--- src/rtl/string_detector_mode2.sv ---
// Serial 4-bit pattern match counter with a saturating 4-bit count.
// Define STR_DET_OVERLAP_EN to count overlapping matches; the default is non-overlapping.
module string_detector_mode2 (
  input  logic       clk,
  input  logic       rst_n,
  input  logic [3:0] string1,
  input  logic       string2,
  output logic [3:0] N
);

  logic [2:0] win;
  logic [2:0] fill;
  logic [3:0] cnt;
  logic [3:0] cand;
  logic       hit;

  assign cand = {win, string2};
  // An X/Z data bit makes the compare unknown, which the if() below treats as no hit.
  assign hit  = (fill >= 3'd3) && (cand == string1);
  assign N    = cnt;

  always_ff @(posedge clk or negedge rst_n) begin
    if (!rst_n) begin
      win  <= 3'd0;
      fill <= 3'd0;
      cnt  <= 4'd0;
    end else begin
      win <= cand[2:0];
      if (fill != 3'd4) begin
        fill <= fill + 3'd1;
      end
      if (hit) begin
        if (cnt != 4'd15) begin
          cnt <= cnt + 4'd1;
        end
`ifdef STR_DET_OVERLAP_EN
`else
        // Consumed bits cannot seed the next match.
        fill <= 3'd0;
`endif
      end
    end
  end

endmodule

--- config.mk ---
export PLATFORM = asap7
export DESIGN_NAME = string_detector_mode2
export DESIGN_NICKNAME = d
export VERILOG_FILES = /design/src/rtl/string_detector_mode2.sv
export SDC_FILE = /design/constraint.sdc
export NUM_CORES = 1
export LEC_CHECK = 0
export ABC_AREA = 0
export BUFFER_PORTS_ARGS = -buffer_cell BUFx2_ASAP7_75t_R
export CAP_MARGIN = 25
export CELL_PAD_IN_SITES_DETAIL_PLACEMENT = 1
export CELL_PAD_IN_SITES_GLOBAL_PLACEMENT = 1
export CORE_AREA = 2 2 6.1 6.3
export CORNER = BC
export CTS_CLUSTER_DIAMETER = 8
export DETAILED_ROUTE_END_ITERATION = 16
export DIE_AREA = 0 0 8.1 8.3
export PLACE_DENSITY_LB_ADDON = 0.1
export SYNTH_ARGS = -nofsm -noshare
export SYNTH_HDL_FRONTEND = slang
export SYNTH_SLANG_ARGS = --single-unit
--- constraint.sdc ---
# times in ps, capacitances in fF
create_clock -name clk -period 440 [get_ports clk]
set_input_delay 66 -clock clk [delete_from_list [all_inputs] [get_ports clk]]
set_output_delay 66 -clock clk [all_outputs]
set_load 5 [all_outputs]
==> out/metrics.csv, run 1 <==
stage,metric,value,unit
drt,vias,427,
finish,stdcell_count,95,
critical_path,critPathRequiredTime,374,ps
sta,holdWs,35.0,ps
critical_path,setup.worst_path.start_class,flop,
finish,drive_above_1_share,0.338,
synth,yosysUniqueCellTypes,16,
sta,fin_tns_setup,0,ps
finish,finalInstanceArea,9.27,um2
critical_path,cp.arrival,115,ps
floorplanning,fp-row-count,15,
outcome,status,"complete, no violations",
synth,syn_inst,42,
critical_path,r2r_setup_slack,275,ps
placed_design,place_area,8.88,um2
finish,fin_nets,73,
finish,layout_common_cells,"13 x BUFx2, 10 x DFFASRHQNx1, 10 x TIEHIx1",
floorplanning,pin_count,11,
critical_path,reg2reg_from,win[0],
finish,fill_cells,118,
sta,finalClockSkew,1.69,ps
finish,num_antenna_cells,0,
power,power,150,uW
floorplanning,coreArea,16.2,um2
sta,max_slew_margin,0.898,
power,leakage,4.39,nW
sta,maxSlewViolCount,0,
placed_design,portBuffers,10,
drt,dr_wl_m4,13,um
clock_network,clockBufferDepth,2,
worst_hold_path,hold_class,in2async,
power,p_int,97.9,uW
drt,via_per_inst,4.49,
synth,syn_area_per_cell,0.164,um2
drt,drcViolationCount,0,
sta,setup_viol,0,
floorplanning,die_y,8.30,um
floorplanning,die_w,8.10,um
synth,netlist_area,6.88,um2
clock_network,clk_latency,29,ps
power,combPwrFrac,0.408,
critical_path,cp-end-kind,output pin,
synth,yosys_warnings,1,
clock_network,cts_setup_buffers,0,
clock_network,ctsHoldBuffers,0,
synth,synth-seq-area-share,0.551,
global_route,overflow,0,
critical_path,rr_endpoint,N[1],
clock_network,cts-root-buf,BUFx2,
global_route,grt_pass1_vias,446,
clock_network,cts_htree_levels,1,
power,pwr-share-seq,0.384,
floorplanning,die_area,67.2,um2
placed_design,hpwlAfterDp,107,um
critical_path,r2r_cells,4,
clock_network,cts_sinks,10,
sta,post-route-period-util,0.412,
drt,drtAntennaViolNets,0,
drt,routedLengthm2,39,um
finish,syn2layout_area_growth,34.7,%
drt,first_iter_violations,38,
drt,firstDrtPassIters,4,
drt,avgRoutedWirePerCell,1.32,um
clock_network,cts.repair.resized,0,
run,cap_violations,0,
sta,finalCriticalPeriod,181,ps
placed_design,gp_congestion,0.497,
critical_path,crit_start,N[0],
clock_network,cts_buffers,3,
global_route,grt_pass1_wl,213,um
sta,tightestPinTransition,32.5,ps
critical_path,cp_max_fo,3,
placed_design,dp_cells,91,
synth,ys_ff_latch,10,
drt,wl_m3,65,um
drt,wirelength,125,um
global_route,grt_use_total,0.0265,
power,max-vdd-ir-drop,3.11,mV
clock_network,path_clk_slew,15,ps
global_route,grt_max_degree,11,
finish,layout_commonest_cell,BUFx2,
power,power_density,16200,mW/mm2
critical_path,worstSetupPathType,reg2out,
power,switching_share,0.347,
sta,rsz0062_at_grt,false,
sta,fmax,5520,MHz
power,p_clk_frac,0.208,
drt,top_layer,M5,
clock_network,cts_tree,done,
sta,hold_viol_final,0,
power,power.net_switching,52.0,uW
floorplanning,initial_core_util,0.425,
[logic make-up after synthesis]
logic type | after synthesis | synth area share
buffers and inverters | 8 | 0.0508
other | 1 | 0.00636
AO/OA/AOI/OAI | 6 | 0.0890
XOR/XNOR | 6 | 0.150
flip-flops | 10 | 0.551
AND/OR/NAND/NOR | 11 | 0.153
[sequential cells by signal, summed over array words and instances (netlist names)]
register / flops
fill: 3
win: 3
N: 4
[cells in the mapped netlist]
cell type    instances  area share
OAI21x1              1       0.017
XNOR2x1              4        0.10
NOR2x1               2       0.025
TIEHIx1              1      0.0064
AO32x1               1       0.017
INVx1                8       0.051
AND3x1               1       0.013
XOR2x1               1       0.025
OA21x2               2       0.030
OR2x4                1       0.017
AO21x1               2       0.025
DFFASRHQNx1         10        0.55
OR4x2                2       0.034
XOR2x2               1       0.023
AND2x2               2       0.025
OR3x1                3       0.038
[layer usage]
layer | track usage | vias up
M3 | 0.0501 | 26
M1 | - | 158
M4 | 0.0168 | 8
M7 | 0 | -
M6 | 0 | 0
M2 | 0.0456 | 235
M5 | 0.0187 | 0
[power by group through the flow]
stage	logic, mW	clock network (mW)	registers, mW
after floorplan	0.0499	0	0.0571
after global placement	0.0605	0	0.0580
after detailed placement	0.0613	0	0.0584
after CTS	0.0620	0.0314	0.0577
after global routing	0.0636	0.0329	0.0582
final	0.0612	0.0311	0.0576
[through the flow]
step	util	worst slack [ps]
after CTS	0.573	258
after floorplan	-	261
after global placement	0.549	243
after global routing	0.573	254
after detailed placement	0.549	242
final	0.573	259
[worst max-delay path, stage by stage (launching register included)]
cell and delay (ps):
DFFASRHQNx1 47, INVx1 15, BUFx2 22
[how the worst max path moves through the flow]
stage,endpoint,slack [ps],depth (start not counted)
final,N[0],259,2
after global routing,N[0],254,2
after CTS,N[0],258,2
after detailed placement,N[1],242,5
after global placement,N[1],243,5
after floorplan,N[1],261,4
[area by class of cell]
class / instances / area, um2 / share of cell area
flip-flops and latches: 10 / 3.79 / 0.409
tie cells: 10 / 0.437 / 0.0472
clock buffers: 4 / 0.394 / 0.0425
repair buffers: 10 / 0.729 / 0.0786
inverters: 8 / 0.350 / 0.0377
multi-input cells: 23 / 2.70 / 0.291
well taps: 30 / 0.875 / 0.0943
Power figures use the tool's default switching activity.
==> run 2, diff against run 1 <==
Settings changed: CORE_AREA 2 2 6.1 6.3 to unset, CORE_MARGIN set to 2, CORE_UTILIZATION set to 42, DIE_AREA 0 0 8.1 8.3 to unset.
Clock period 440 ps to 180 ps, I/O delays scaled along.
==> run 2 against run 1 <==
- critical path depth up 2
- cell count unchanged
- hold slack worse by 28 ps
- register-to-register slack got worse by 260 ps
- utilization is 5.5 points higher
- largest power group unchanged
==> out/metrics.csv, run 2 (same netlist as run 1, synthesis figures left out) <==
stage,metric,value,unit,change
outcome,status,"complete, no violations",,unchanged
clock_network,cts-root-buf,BUFx2,,unchanged
placed_design,gp_congestion,0.512,,was 0.497
sta,setup_viol,0,,unchanged
finish,post-route-util,0.628,,was 0.573
drt,via_per_inst,4.73,,was 4.49
floorplanning,die_y,8.05,um,was 8.30 um
critical_path,critPathMaxStageDelay,48,ps,was 47 ps
power,max-vdd-ir-drop,5.93,mV,was 3.11 mV
global_route,grt_pass1_wl,209,um,was 213 um
placed_design,hpwlAfterDp,98.4,um,was 107 um
sta,fmax,6100,MHz,
critical_path,cp_max_fo,6,,was 3
placed_design,portBuffers,10,,unchanged
floorplanning,pin_count,11,,unchanged
clock_network,clockBufferDepth,2,,unchanged
finish,num_antenna_cells,0,,unchanged
floorplanning,fp-row-count,14,,was 15
drt,drcViolationCount,0,,unchanged
drt,dr_wl_m4,9,um,was 13 um
drt,routedLengthm2,41,um,was 39 um
global_route,grt_max_degree,11,,unchanged
sta,tightestPinTransition,32.6,ps,was 32.5 ps
finish,syn2layout_area_growth,36.0,%,was 34.7%
critical_path,slowest_stage,DFFASRHQNx1,,unchanged
critical_path,cp-end-kind,flop,,was output pin
drt,avgRoutedWirePerCell,1.28,um,was 1.32 um
worst_hold_path,hold_class,in2async,,unchanged
power,leakage,4.48,nW,was 4.39 nW
sta,finalCriticalPeriod,164,ps,
critical_path,cp.arrival,179,ps,was 115 ps
finish,largest_register_ff_count,4,,unchanged
drt,first_iter_violations,11,,was 38
finish,fin_nets,75,,was 73
clock_network,path_clk_slew,14,ps,was 15 ps
critical_path,worstSetupPathType,reg2reg,,was reg2out
run,cap_violations,0,,unchanged
power,combPwrFrac,0.406,,was 0.408
floorplanning,die_w,8.05,um,was 8.10 um
sta,max_slew_margin,0.898,,about the same
sta,post-route-period-util,0.911,,
power,p_clk_frac,0.209,,was 0.208
global_route,overflow,0,,unchanged
sta,rsz0062_at_grt,false,,unchanged
global_route,grt_pass1_vias,489,,was 446
finish,layout_common_cells,"15 x BUFx2, 10 x DFFASRHQNx1, 10 x TIEHIx1",,"was 13 x BUFx2, 10 x DFFASRHQNx1, 10 x TIEHIx1"
clock_network,cts_sinks,10,,unchanged
floorplanning,die_area,64.8,um2,was 67.2 um2
global_route,grt_use_total,0.0251,,was 0.0265
sta,finalClockSkew,1.45,ps,was 1.69 ps
drt,vias,449,,was 427
finish,layout_commonest_cell,BUFx2,,unchanged
sta,holdWs,7.15,ps,was 35.0 ps
sta,hold_viol_final,0,,unchanged
sta,maxSlewViolCount,0,,unchanged
power,power.net_switching,127,uW,was 52.0 uW
drt,wirelength,122,um,was 125 um
drt,drtAntennaViolNets,0,,unchanged
power,p_int,240,uW,was 97.9 uW
critical_path,critPathRequiredTime,196,ps,was 374 ps
drt,wl_m3,60,um,was 65 um
clock_network,cts_buffers,3,,unchanged
clock_network,cts_htree_levels,1,,unchanged
sta,fin_tns_setup,0,ps,unchanged
floorplanning,initial_core_util,0.462,,was 0.425
clock_network,clk_latency,29,ps,about the same
drt,firstDrtPassIters,2,,was 4
clock_network,cts_tree,done,,unchanged
critical_path,cp_cell_sequence,"XNOR2x1, OR4x2, OR4x2, XNOR2x1",,"was INVx1, BUFx2"
critical_path,setup.worst_path.start_class,flop,,unchanged
clock_network,cts.repair.resized,0,,unchanged
finish,drive_above_1_share,0.358,,was 0.338
power,pwr-share-seq,0.385,,was 0.384
power,power_density,39200,mW/mm2,was 16200 mW/mm2
power,switching_share,0.345,,was 0.347
floorplanning,coreArea,14.9,um2,was 16.2 um2
-- run 2: path summary, 6_finish.rpt --
check | slack, ps | endpoint | cells after the start | from
setup / recovery | 16 | N[1] | 4 | win[0]
hold / removal | 7 | fill[2] | 2 | rst_n
setup reg to reg | 16 | N[1] | 4 | win[0]
hold reg to reg | 40 | win[1] | 1 | win[0]
max in group asynchronous | 162 | N[1] | 2 | rst_n
min in group clk | 12 | win[0] | 2 | string2
-- run 2: per-stage QoR --
step	area [um2]	setup slack (ps)	total power, mW	cells
2_1_floorplan	7.28	22.6	0.262	51
3_3_place_gp	8.82	18.4	0.290	89
3_5_place_dp	8.82	18.2	0.291	89
4_1_cts	9.36	16.1	0.368	95
5_1_grt	9.36	12.5	0.377	95
6_report	9.36	16.1	0.367	95
-- run 2: power by group through the flow --
stage | Clock (mW) | Combinational (mW) | Sequential, mW
after floorplan | 0 | 0.122 | 0.140
after global placement | 0 | 0.148 | 0.143
after detailed placement | 0 | 0.148 | 0.143
after CTS | 0.0773 | 0.150 | 0.141
after global routing | 0.0796 | 0.155 | 0.143
final | 0.0765 | 0.149 | 0.141
-- run 2: area by class of cell --
type	count	area, um2
tie cells	10	0.437
clock buffers	4	0.394
multi-input cells	23	2.70
well taps	28	0.816
inverters	8	0.350
flip-flops and latches	10	3.79
repair buffers	12	0.875
fillers	113	5.54
-- run 2: metal layers --
metal	global-route usage	vias to the layer above	part of all wire
M7	0	-	0
M6	0	0	0
M5	0.0163	0	0.074
M4	0.0130	12	0.074
M3	0.0490	21	0.49
M2	0.0450	252	0.34
M1	-	164	-
-- run 2: critical path, delay by kind of cell, from the launching register on --
kind,cells,cell delay (ps)
and+or+nand+nor,2,74
DFF,1,48
xor gates and xnor gates,2,28
-- run 2: repair_timing --
action,4_1_cts,5_1_grt
endpoints found under the hold margin,11,0
setup buffers,0,0
hold buffers,2,0
==> run 3, diff against run 2 <==
Settings changed: ABC_CLOCK_PERIOD_IN_PS set to 192, CORE_AREA set to 2 2 6.1 6.3, CORE_MARGIN 2 to unset, CORE_UTILIZATION 42 to unset, DIE_AREA set to 0 0 8.1 8.3.
Clock period 180 ps to 192 ps, I/O delays scaled along.
==> run 3 against run 2 <==
- sequential cell count is the same
- cell count up 2.1%
- maximum frequency is essentially flat
- critical endpoint unchanged
- largest cell class unchanged
==> out/metrics.csv, run 3 (same netlist as run 1, synthesis figures left out) <==
stage,metric,value,unit,change
drt,avgRoutedWirePerCell,1.36,um,was 1.28 um
global_route,grt_pass1_wl,226,um,was 209 um
sta,finalClockSkew,1.61,ps,was 1.45 ps
outcome,status,"complete, no violations",,unchanged
run,cap_violations,0,,unchanged
drt,drcViolationCount,0,,unchanged
clock_network,cts-root-buf,BUFx2,,unchanged
drt,firstDrtPassIters,3,,was 2
power,power_density,36600,mW/mm2,was 39200 mW/mm2
power,leakage,4.48,nW,unchanged
worst_hold_path,hold_class,in2async,,unchanged
clock_network,cts_htree_levels,1,,unchanged
sta,maxSlewViolCount,0,,unchanged
critical_path,cp_max_fo,6,,unchanged
clock_network,path_clk_slew,15,ps,was 14 ps
clock_network,cts.repair.resized,0,,unchanged
floorplanning,die_w,8.10,um,was 8.05 um
sta,hold_viol_final,0,,unchanged
clock_network,clockBufferDepth,2,,unchanged
critical_path,reg2reg_from,win[0],,unchanged
clock_network,clk_latency,29,ps,about the same
placed_design,gp_congestion,0.496,,was 0.512
critical_path,crit_start,win[0],,unchanged
critical_path,cp-end-kind,flop,,unchanged
floorplanning,die_area,67.2,um2,was 64.8 um2
drt,vias,426,,was 449
critical_path,critPathMaxStageDelay,48,ps,about the same
drt,wl_m3,72,um,was 60 um
clock_network,cts_tree,done,,unchanged
power,power,345,uW,was 367 uW
critical_path,cp.arrival,179,ps,about the same
critical_path,cp_cell_sequence,"XNOR2x1, OR4x2, OR4x2, XNOR2x1",,unchanged
floorplanning,coreArea,16.2,um2,was 14.9 um2
floorplanning,fp-row-count,15,,was 14
sta,rsz0062_at_grt,false,,unchanged
critical_path,worstSetupPathType,reg2reg,,unchanged
global_route,overflow,0,,unchanged
floorplanning,die_y,8.30,um,was 8.05 um
finish,largest_register_ff_count,4,,unchanged
drt,drtAntennaViolNets,0,,unchanged
sta,tightestPinTransition,32.3,ps,was 32.6 ps
finish,num_antenna_cells,0,,unchanged
finish,fin_nets,75,,unchanged
finish,layout_commonest_cell,BUFx2,,unchanged
critical_path,cp_num_buf_inv,0,,unchanged
sta,post-route-period-util,0.853,,was 0.911
finish,layout_common_cells,"15 x BUFx2, 10 x DFFASRHQNx1, 10 x TIEHIx1",,unchanged
critical_path,slowest_stage,DFFASRHQNx1,,unchanged
clock_network,cts_buffers,3,,unchanged
drt,via_per_inst,4.39,,was 4.73
placed_design,portBuffers,10,,unchanged
sta,fmax,6110,MHz,was 6100 MHz
critical_path,critical-path-top-delay-family,simple AND/OR/NAND/NOR gates,,unchanged
clock_network,cts_sinks,10,,unchanged
power,max-vdd-ir-drop,6.42,mV,was 5.93 mV
global_route,grt_max_degree,11,,unchanged
drt,dr_wl_m4,13,um,was 9 um
finish,drive_above_1_share,0.358,,unchanged
sta,setup_viol,0,,unchanged
critical_path,critPathRequiredTime,208,ps,was 196 ps
drt,first_iter_violations,21,,was 11
global_route,grt_pass1_vias,482,,was 489
clock_network,cts_setup_buffers,0,,unchanged
critical_path,setup.worst_path.start_class,flop,,unchanged
sta,finalCriticalPeriod,164,ps,about the same
floorplanning,initial_core_util,0.425,,was 0.462
drt,wirelength,132,um,was 122 um
drt,top_layer,M5,,unchanged
finish,syn2layout_area_growth,36.9,%,was 36.0%
floorplanning,pin_count,11,,unchanged
global_route,grt_use_total,0.0271,,was 0.0251
drt,routedLengthm2,39,um,was 41 um
placed_design,hpwlAfterDp,103,um,was 98.4 um
sta,fin_tns_setup,0,ps,unchanged
sta,max_slew_margin,0.899,,was 0.898
-- run 3: cell counts in the layout (fill, tap and decap cells not counted) --
Identical to the previous run, type by type.
-- run 3: worst paths after layout --
kind | slack (ps) | depth (start not counted) | to
worst max-delay path | 28 | 4 | N[1]
worst min-delay path | 9 | 2 | fill[1]
worst max register to register | 28 | 4 | N[1]
worst min register to register | 40 | 1 | win[1]
max in group asynchronous | 172 | 2 | win[0]
min in group clk | 13 | 2 | win[0]
-- run 3: where the power goes --
part           internal (mW)  switching (mW)
registers              0.109          0.0231
logic                 0.0715          0.0692
clock network         0.0442          0.0277
-- run 3: routing by layer --
layer,up-vias,GRT usage
M6,0,0
M3,19,0.0585
M2,237,0.0418
M7,-,0
M4,8,0.0174
M5,0,0.0149
M1,162,-
-- run 3: layout make-up --
| class | instances | area, um2 |
|---|---|---|
| inverter | 8 | 0.350 |
| tap | 30 | 0.875 |
| fill | 125 | 6.77 |
| tie | 10 | 0.437 |
| multi-input combinational | 23 | 2.70 |
| timing repair buffer | 12 | 0.875 |
| clock buffer | 4 | 0.394 |
| sequential | 10 | 3.79 |
-- run 3: per-stage QoR --
stage               instances  cell area [um2]   util  setup WS (ps)  hold slack [ps]
floorplan                  51             7.28      -           34.6             11.9
global placement           91             8.88  0.549           32.7             32.8
detailed placement         91             8.88  0.549           31.2             33.2
CTS                        96             9.35  0.577           26.8            0.567
global route               97             9.42  0.582           23.3             9.96
finish                     97             9.42  0.582           28.2             9.11
-- run 3: worst register-to-register path, stage delays in order (launching register included) --
cell	delay, ps
DFFASRHQNx1	48
XNOR2x1	19
OR4x2	37
OR4x2	36
XNOR2x1	10
-- run 3: what timing repair did --
action,CTS,global route
setup endpoints to repair,0,0
endpoints found under the hold margin,10,1
hold buffers,1,1
